===== src/rtl/alu_pkg.sv =====
// Shared ALU control encodings, funct codes and the multiply/divide FSM states.
// The DIV state exists only when ALU_CTRL_MDU_DIV_EN is defined.
package alu_pkg;

  localparam logic [1:0] ALU_ADD   = 2'b00;
  localparam logic [1:0] ALU_SUB   = 2'b01;
  localparam logic [1:0] ALU_RTYPE = 2'b10;
  localparam logic [1:0] ALU_ANDI  = 2'b11;

  localparam logic [3:0] OP_AND  = 4'b0000;
  localparam logic [3:0] OP_OR   = 4'b0001;
  localparam logic [3:0] OP_ADD  = 4'b0010;
  localparam logic [3:0] OP_SUB  = 4'b0110;
  localparam logic [3:0] OP_SLT  = 4'b0111;
  localparam logic [3:0] OP_NOR  = 4'b1100;
  localparam logic [3:0] OP_NONE = 4'b1111;

  localparam logic [5:0] FN_ADD   = 6'b100000;
  localparam logic [5:0] FN_SUB   = 6'b100010;
  localparam logic [5:0] FN_AND   = 6'b100100;
  localparam logic [5:0] FN_OR    = 6'b100101;
  localparam logic [5:0] FN_SLT   = 6'b101010;
  localparam logic [5:0] FN_NOR   = 6'b100111;
  localparam logic [5:0] FN_MULT  = 6'b011000;
  localparam logic [5:0] FN_MULTU = 6'b011001;
  localparam logic [5:0] FN_DIV   = 6'b011010;
  localparam logic [5:0] FN_DIVU  = 6'b011011;
  localparam logic [5:0] FN_MFHI  = 6'b010000;
  localparam logic [5:0] FN_MFLO  = 6'b010010;

  typedef enum logic [1:0] {
    ST_IDLE = 2'd0,
    ST_MUL  = 2'd1,
`ifdef ALU_CTRL_MDU_DIV_EN
    ST_DIV  = 2'd2,
`endif
    ST_DONE = 2'd3
  } md_state_t;

  // Multiply/divide functs fall through to OP_NONE: they never use the ALU.
  function automatic logic [3:0] alu_decode(input logic [1:0] aluop, input logic [5:0] funct);
    logic [3:0] op;
    op = OP_NONE;
    case (aluop)
      ALU_ADD:  op = OP_ADD;
      ALU_SUB:  op = OP_SUB;
      ALU_ANDI: op = OP_AND;
      default: begin
        case (funct)
          FN_ADD:  op = OP_ADD;
          FN_SUB:  op = OP_SUB;
          FN_AND:  op = OP_AND;
          FN_OR:   op = OP_OR;
          FN_SLT:  op = OP_SLT;
          FN_NOR:  op = OP_NOR;
          default: op = OP_NONE;
        endcase
      end
    endcase
    return op;
  endfunction

endpackage


===== src/rtl/mdu_iter.sv =====
// Iterative one-bit-per-step multiply (shift-add) and, with ALU_CTRL_MDU_DIV_EN,
// restoring divide datapath working on magnitudes; signs are applied on the result.
module mdu_iter #(
  parameter int WIDTH = 32
) (
  input  logic             clk,
  input  logic             reset,
  input  logic             start,
  input  logic             step,
`ifdef ALU_CTRL_MDU_DIV_EN
  input  logic             div_sel,
`endif
  input  logic             signed_sel,
  input  logic [WIDTH-1:0] op_a,
  input  logic [WIDTH-1:0] op_b,
  output logic [WIDTH-1:0] res_hi,
  output logic [WIDTH-1:0] res_lo
);

  logic             a_neg;
  logic             b_neg;
  logic [WIDTH-1:0] mag_a;
  logic [WIDTH-1:0] mag_b_in;

  logic [2*WIDTH-1:0] acc;
  logic [2*WIDTH-1:0] acc_next;
  logic [2*WIDTH-1:0] mul_next;
  logic [2*WIDTH-1:0] prod_signed;
  logic [WIDTH:0]     sum;
  logic [WIDTH-1:0]   mag_b;
  logic               neg_main;

  assign a_neg    = signed_sel & op_a[WIDTH-1];
  assign b_neg    = signed_sel & op_b[WIDTH-1];
  assign mag_a    = a_neg ? -op_a : op_a;
  assign mag_b_in = b_neg ? -op_b : op_b;

  // Multiply keeps {partial, multiplier} in acc and shifts right each step.
  always_comb begin
    sum      = {1'b0, acc[2*WIDTH-1:WIDTH]} + (acc[0] ? {1'b0, mag_b} : '0);
    mul_next = {sum, acc[WIDTH-1:1]};
  end

  assign prod_signed = neg_main ? -acc : acc;

`ifdef ALU_CTRL_MDU_DIV_EN
  logic             div_mode;
  logic             neg_rem;
  logic             b_zero;
  logic [WIDTH:0]   shifted;
  logic             ge;
  logic [WIDTH-1:0] rem_next;
  logic [WIDTH-1:0] q_mag;
  logic [WIDTH-1:0] r_mag;

  // Divide keeps {remainder, dividend/quotient} in acc and shifts left each step.
  always_comb begin
    shifted  = acc[2*WIDTH-1:WIDTH-1];
    ge       = shifted >= {1'b0, mag_b};
    rem_next = ge ? (shifted[WIDTH-1:0] - mag_b) : shifted[WIDTH-1:0];
    acc_next = div_mode ? {rem_next, acc[WIDTH-2:0], ge} : mul_next;
  end

  assign q_mag = acc[WIDTH-1:0];
  assign r_mag = acc[2*WIDTH-1:WIDTH];

  always_comb begin
    res_hi = prod_signed[2*WIDTH-1:WIDTH];
    res_lo = prod_signed[WIDTH-1:0];
    if (div_mode) begin
      res_hi = neg_rem ? -r_mag : r_mag;
      res_lo = b_zero ? '1 : (neg_main ? -q_mag : q_mag);
    end
  end

  always_ff @(posedge clk or posedge reset) begin
    if (reset) begin
      div_mode <= 1'b0;
      neg_rem  <= 1'b0;
      b_zero   <= 1'b0;
    end else if (start) begin
      div_mode <= div_sel;
      neg_rem  <= a_neg;
      b_zero   <= (op_b == '0);
    end
  end
`else
  assign acc_next = mul_next;
  assign res_hi   = prod_signed[2*WIDTH-1:WIDTH];
  assign res_lo   = prod_signed[WIDTH-1:0];
`endif

  always_ff @(posedge clk or posedge reset) begin
    if (reset) begin
      acc      <= '0;
      mag_b    <= '0;
      neg_main <= 1'b0;
    end else if (start) begin
      acc      <= {{WIDTH{1'b0}}, mag_a};
      mag_b    <= mag_b_in;
      neg_main <= a_neg ^ b_neg;
    end else if (step) begin
      acc      <= acc_next;
    end
  end

endmodule


===== src/rtl/alu_ctrl_mdu.sv =====
// ALU control decoder plus HI/LO multiply/divide sequencer with pipeline stall.
// Divide support is built only when ALU_CTRL_MDU_DIV_EN is defined.
module alu_ctrl_mdu
  import alu_pkg::*;
#(
  parameter int WIDTH = 32
) (
  input  logic             clk,
  input  logic             reset,
  input  logic [1:0]       ALUop,
  input  logic [31:0]      instruction,
  input  logic             issue,
  input  logic [WIDTH-1:0] rs_val,
  input  logic [WIDTH-1:0] rt_val,
  output logic [3:0]       Operation,
  output logic [WIDTH-1:0] hi,
  output logic [WIDTH-1:0] lo,
  output logic             md_busy,
  output logic             md_done,
  output logic             stall
);

  localparam int               CNT_W = $clog2(WIDTH);
  localparam logic [CNT_W-1:0] LAST  = CNT_W'(WIDTH - 1);

  md_state_t        state;
  md_state_t        state_next;
  logic [CNT_W-1:0] cnt;
  logic [5:0]       funct;
  logic             r_type;
  logic             is_md;
  logic             is_mf;
  logic             start;
  logic             step;
  logic [WIDTH-1:0] res_hi;
  logic [WIDTH-1:0] res_lo;
  logic             unused_instr_bits;

  assign funct             = instruction[5:0];
  assign unused_instr_bits = ^instruction[31:6];
  assign r_type            = (ALUop == ALU_RTYPE);
  assign Operation         = alu_decode(ALUop, funct);

`ifdef ALU_CTRL_MDU_DIV_EN
  logic is_div;
  assign is_div = (funct == FN_DIV) || (funct == FN_DIVU);
  assign is_md  = r_type && ((funct == FN_MULT) || (funct == FN_MULTU) || is_div);
`else
  assign is_md  = r_type && ((funct == FN_MULT) || (funct == FN_MULTU));
`endif
  assign is_mf  = r_type && ((funct == FN_MFHI) || (funct == FN_MFLO));

  // Any HI/LO user must wait until the result has actually landed in hi/lo.
  assign stall = issue && (is_md || is_mf) && (state != ST_IDLE);

  always_ff @(posedge clk or posedge reset) begin
    if (reset) state <= ST_IDLE;
    else       state <= state_next;
  end

  always_comb begin
    state_next = state;
    md_busy    = 1'b0;
    md_done    = 1'b0;
    start      = 1'b0;
    step       = 1'b0;
    case (state)
      ST_IDLE: begin
        if (issue && is_md) begin
          start = 1'b1;
`ifdef ALU_CTRL_MDU_DIV_EN
          state_next = is_div ? ST_DIV : ST_MUL;
`else
          state_next = ST_MUL;
`endif
        end
      end
      ST_MUL: begin
        md_busy = 1'b1;
        step    = 1'b1;
        if (cnt == LAST) state_next = ST_DONE;
      end
`ifdef ALU_CTRL_MDU_DIV_EN
      ST_DIV: begin
        md_busy = 1'b1;
        step    = 1'b1;
        if (cnt == LAST) state_next = ST_DONE;
      end
`endif
      ST_DONE: begin
        md_done    = 1'b1;
        state_next = ST_IDLE;
      end
      default: state_next = ST_IDLE;
    endcase
  end

  always_ff @(posedge clk or posedge reset) begin
    if (reset)      cnt <= '0;
    else if (start) cnt <= '0;
    else if (step)  cnt <= cnt + 1'b1;
  end

  always_ff @(posedge clk or posedge reset) begin
    if (reset) begin
      hi <= '0;
      lo <= '0;
    end else if (state == ST_DONE) begin
      hi <= res_hi;
      lo <= res_lo;
    end
  end

  mdu_iter #(.WIDTH(WIDTH)) u_iter (
    .clk        (clk),
    .reset      (reset),
    .start      (start),
    .step       (step),
`ifdef ALU_CTRL_MDU_DIV_EN
    .div_sel    (funct[1]),
`endif
    .signed_sel (~funct[0]),
    .op_a       (rs_val),
    .op_b       (rt_val),
    .res_hi     (res_hi),
    .res_lo     (res_lo)
  );

endmodule

===== config.mk =====
export PLATFORM = ihp-sg13g2
export DESIGN_NAME = alu_ctrl_mdu
export DESIGN_NICKNAME = d
export VERILOG_FILES = /design/src/rtl/alu_pkg.sv /design/src/rtl/mdu_iter.sv /design/src/rtl/alu_ctrl_mdu.sv
export SDC_FILE = /design/constraint.sdc
export NUM_CORES = 1
export LEC_CHECK = 0
export BUFFER_PORTS_ARGS = -buffer_cell sg13g2_buf_2
export CAP_MARGIN = 20
export CORE_ASPECT_RATIO = 1.1
export CORE_MARGIN = 20
export CORE_UTILIZATION = 54
export CTS_CLUSTER_DIAMETER = 100
export DETAILED_ROUTE_END_ITERATION = 6
export GPL_TIMING_DRIVEN = 0
export HOLD_SLACK_MARGIN = 0.1
export PLACE_DENSITY = 0.8
export SETUP_SLACK_MARGIN = 0.05
export SKIP_CTS_REPAIR_TIMING = 1
export SYNTH_ARGS = -nofsm -noshare
export SYNTH_HDL_FRONTEND = slang
export SYNTH_SLANG_ARGS = --single-unit

===== constraint.sdc =====
create_clock -name clk -period 3.6 [get_ports clk]
set_clock_uncertainty 0.2 [all_clocks]
set_input_delay 0.36 -clock clk [delete_from_list [all_inputs] [get_ports clk]]
set_output_delay 0.36 -clock clk [all_outputs]
set_load 0.005 [all_outputs]

==> summary.md <==
| Metric | Value |
|---|---|
| Switching fraction of total power | `29.0%` |
| Leading post-synthesis cells by cell area | `dfrbpq_1, o21ai_1, nand2_1` |
| CP arrival | `3.39 ns` |
| Via Count | `between 10000 and 15000` |
| Unrepaired setup endpoints after global routing | `false` |
| Routed Metal4 length | `4.37 mm` |
| VDD IR-drop max | `around 6.4 mV` |
| Largest net degree at the start of global routing | `17` |
| Endpoints failing hold | `0` |
| Slew Viols, Final | `0` |
| Commonest cells after routing, fill and taps aside | `buf_1, o21ai_1, nand2_1` |
| WL Metal3 | `between 20 and 25 mm` |
| Die Ht | `248 um` |
| Std cell rows | `54` |
| Tot Pwr | `7.05 mW` |
| Worst slack at placement | `0.0465 ns` |
| Worst rel slew slack | `84.6%` |
| WHS Path Cells | `2` |
| Status | `finished with violations` |
| Top cell type's share of synthesized area | `about 39%` |
| Failing checks | `max-fanout violations` |
| R2R cell count | `17` |
| Leakage | `960 nW` |
| Int Pwr | `5.01 mW` |
| Detailed-routing wirelength on Metal2 | `between 20 and 30 mm` |
| DRT Wirelength | `approximately 55 mm` |
| Pwr/cell area | `about 270 mW/mm^2` |
| Worst min-delay path endpoint | `hi[4]$_DFFE_PP0P_` |
| Hold path start | `hi[4]$_DFFE_PP0P_` |
| Antenna diodes | `0` |
| Logic pwr share | `between 20% and 30%` |
| Max-fanout violation count | `1` |
| GPL Wtd Cong | `about 0.53` |
| DRT iter0 DRCs | `roughly 1000` |
| Pre-antenna DRT Iters | `5` |
| Syn-to-layout area delta | `22.0%` |
| Commonest non-fill, non-tap cell in the layout | `buf_1` |
| Vias in the first global route | `between 10000 and 15000` |
| Finished Core Util | `67.4%` |
| CTS tree | `built` |
| I/O pin cnt | `172` |
| Initial core utilization | `between 50% and 60%` |
| Clk pwr share | `27.7%` |
| Hpwl dp | `43.3 mm` |
| Post-route setup TNS | `0 ns` |
| Port bufs | `roughly 150` |
| Cell Area, Placed | `between 0.02 and 0.025 mm^2` |
| Clk buf depth | `3` |
| Worst r2r dst | `u_iter.acc[36]$_DFFE_PP0P_` |
| FF+latch count, synth | `168` |
| Finished Cell Area | `approximately 0.026 mm^2` |
| Nets | `between 2000 and 2500` |
| DRC | `0` |
| CTS H-Tree Depth | `5` |
| FMAX | `roughly 300 MHz` |
| Core ar. | `0.0386 mm^2` |
| Syn Area/Cell | `13.8 um^2` |
| Hold Crit Class | `register to register` |
| Worst-path maximum fanout | `8` |
| Syn Nets | `roughly 1700` |
| GRT Util Overall | `between 10% and 20%` |
| CP endpoint kind | `register` |
| Number of distinct library cells after synthesis | `31` |
| Synth warn | `1` |
| Root Driver | `buf_8` |
| Type of the worst setup path | `register to register` |
| Final-report setup violation count | `0` |
| Clock transition at the registers of the reported paths | `about 0.030 ns` |
| Reg2reg setup slack | `~0.25 ns` |
| Total grt overflow | `0` |
| Clock Sinks | `168` |
| Slew @ Worst Pin | `0.386 ns` |
| Startpoint types | `register` |
| Critical R2R Launch | `u_iter.acc[0]$_DFFE_PP0P_` |
| Mapped Area | `roughly 0.021 mm^2` |
| Global-route wire length before repair | `between 80 and 90 mm` |
| Cell accounting for the most synthesized area | `dfrbpq_1` |
| Layout cell share with drive strength beyond 1 | `a little over a tenth` |
| Reg power frac | `44.4%` |
| Vias per inst | `6.54` |
| CTS buffer count | `49` |
| Tmin final | `about 3.3 ns` |
| Die area | `approximately 0.057 mm^2` |
| Die span in x | `roughly 230 um` |
| Syn Inst Count | `roughly 1500` |
| Initial antenna violation count | `0` |
| Antenna viol nets, final | `0` |
| Final worst path period share | `93.0%` |
| Net Switching | `just over 2 mW` |
| Final worst slack | `about 0.25 ns` |
| Wirelength per Cell | `28.7 um` |
| Worst-Skew Late Latency | `~0.37 ns` |
| CP required | `3.64 ns` |
| TAP cells | `0` |
| Max Cap Viol | `0` |
| Post-synthesis sequential area ratio | `between 30% and 40%` |
## how the worst max path moves through the flow
stage | to | cells past startpoint | start
floorplan | hi[31]$_DFFE_PP0P_ | 14 | u_iter.acc[1]$_DFFE_PP0P_
global placement | hi[22]$_DFFE_PP0P_ | 2 | reset
detailed placement | u_iter.acc[36]$_DFFE_PP0P_ | 17 | u_iter.acc[0]$_DFFE_PP0P_
CTS | u_iter.acc[36]$_DFFE_PP0P_ | 17 | u_iter.acc[0]$_DFFE_PP0P_
global route | u_iter.acc[36]$_DFFE_PP0P_ | 17 | u_iter.acc[0]$_DFFE_PP0P_
finish | u_iter.acc[36]$_DFFE_PP0P_ | 17 | u_iter.acc[0]$_DFFE_PP0P_
## synthesized netlist by cell type
master / number
nand2_1: 210
buf_2: 3
mux2_1: 8
nand3_1: 25
and3_1: 9
or3_1: 19
a21oi_1: 58
nand3b_1: 7
nor4_1: 24
a221oi_1: 20
and4_1: 7
nor4_2: 3
o21ai_1: 231
inv_1: 65
nand2b_2: 1
a21o_1: 16
dfrbpq_1: 168
nor3_2: 3
a22oi_1: 70
or2_1: 24
xnor2_1: 99
nor2_1: 127
xor2_1: 72
buf_4: 3
nand4_1: 19
nor2b_1: 19
or4_1: 8
nor3_1: 37
nand2b_1: 29
buf_1: 136
and2_1: 29
## registers in the layout, summed over array words and instances, names as in the netlist
register,count
state,2
u_iter.mag_b,32
hi,32
u_iter.neg_main,1
cnt,5
lo,32
u_iter.acc,64
## through the flow
| step | instances | hold slack (ns) |
|---|---|---|
| after detailed placement | 1809 | 0.0753 |
| final | 1926 | 0.0810 |
| after floorplan | 1549 | 0.0669 |
| after CTS | 1866 | 0.000770 |
| after global placement | 1694 | 0.0722 |
| after global routing | 1926 | 0.101 |
## logic make-up after synthesis
group                  Yosys count  synth area share [%]
AND/OR/NAND/NOR                600                  24.3
flip-flops                     168                  38.6
XOR/XNOR                       171                  11.6
multiplexers                     8                 0.681
buffers and inverters          207                  6.62
AO/OA/AOI/OAI                  395                  18.2
## layer usage
layer | GRT usage, % | share of wire (%)
Metal2 | 30.3 | 47
Metal4 | 0.633 | 7.9
Metal5 | 0 | 0.12
Metal3 | 20.0 | 45
## worst max-delay path, stage by stage (launching register included)
cell	delay [ns]
dfrbpq_1	0.23
buf_2	0.13
buf_1	0.20
buf_2	0.17
buf_1	0.20
buf_2	0.16
buf_1	0.19
buf_1	0.16
buf_2	0.17
buf_1	0.17
buf_1	0.22
buf_1	0.19
buf_2	0.19
buf_1	0.14
buf_2	0.18
nand2_1	0.10
xnor2_1	0.12
o21ai_1	0.09
## layout make-up
type	instances	area (um^2)
plain buffers	142	1060
clock buffers	49	1500
clock inverters	8	43.5
fillers	1911	12600
inverters	65	356
multi-input cells	1174	11700
flip-flops and latches	168	8230
repair buffers	320	3140
## power groups by stage
stage	sequential (mW)	combinational (mW)	clock, mW
finish	3.13	1.97	1.95
global route	3.15	2.14	2.04
CTS	3.12	1.87	1.95
detailed placement	3.14	1.85	0
global placement	3.14	1.71	0
floorplan	3.09	1.31	0
(Power assumes the default switching activity.)
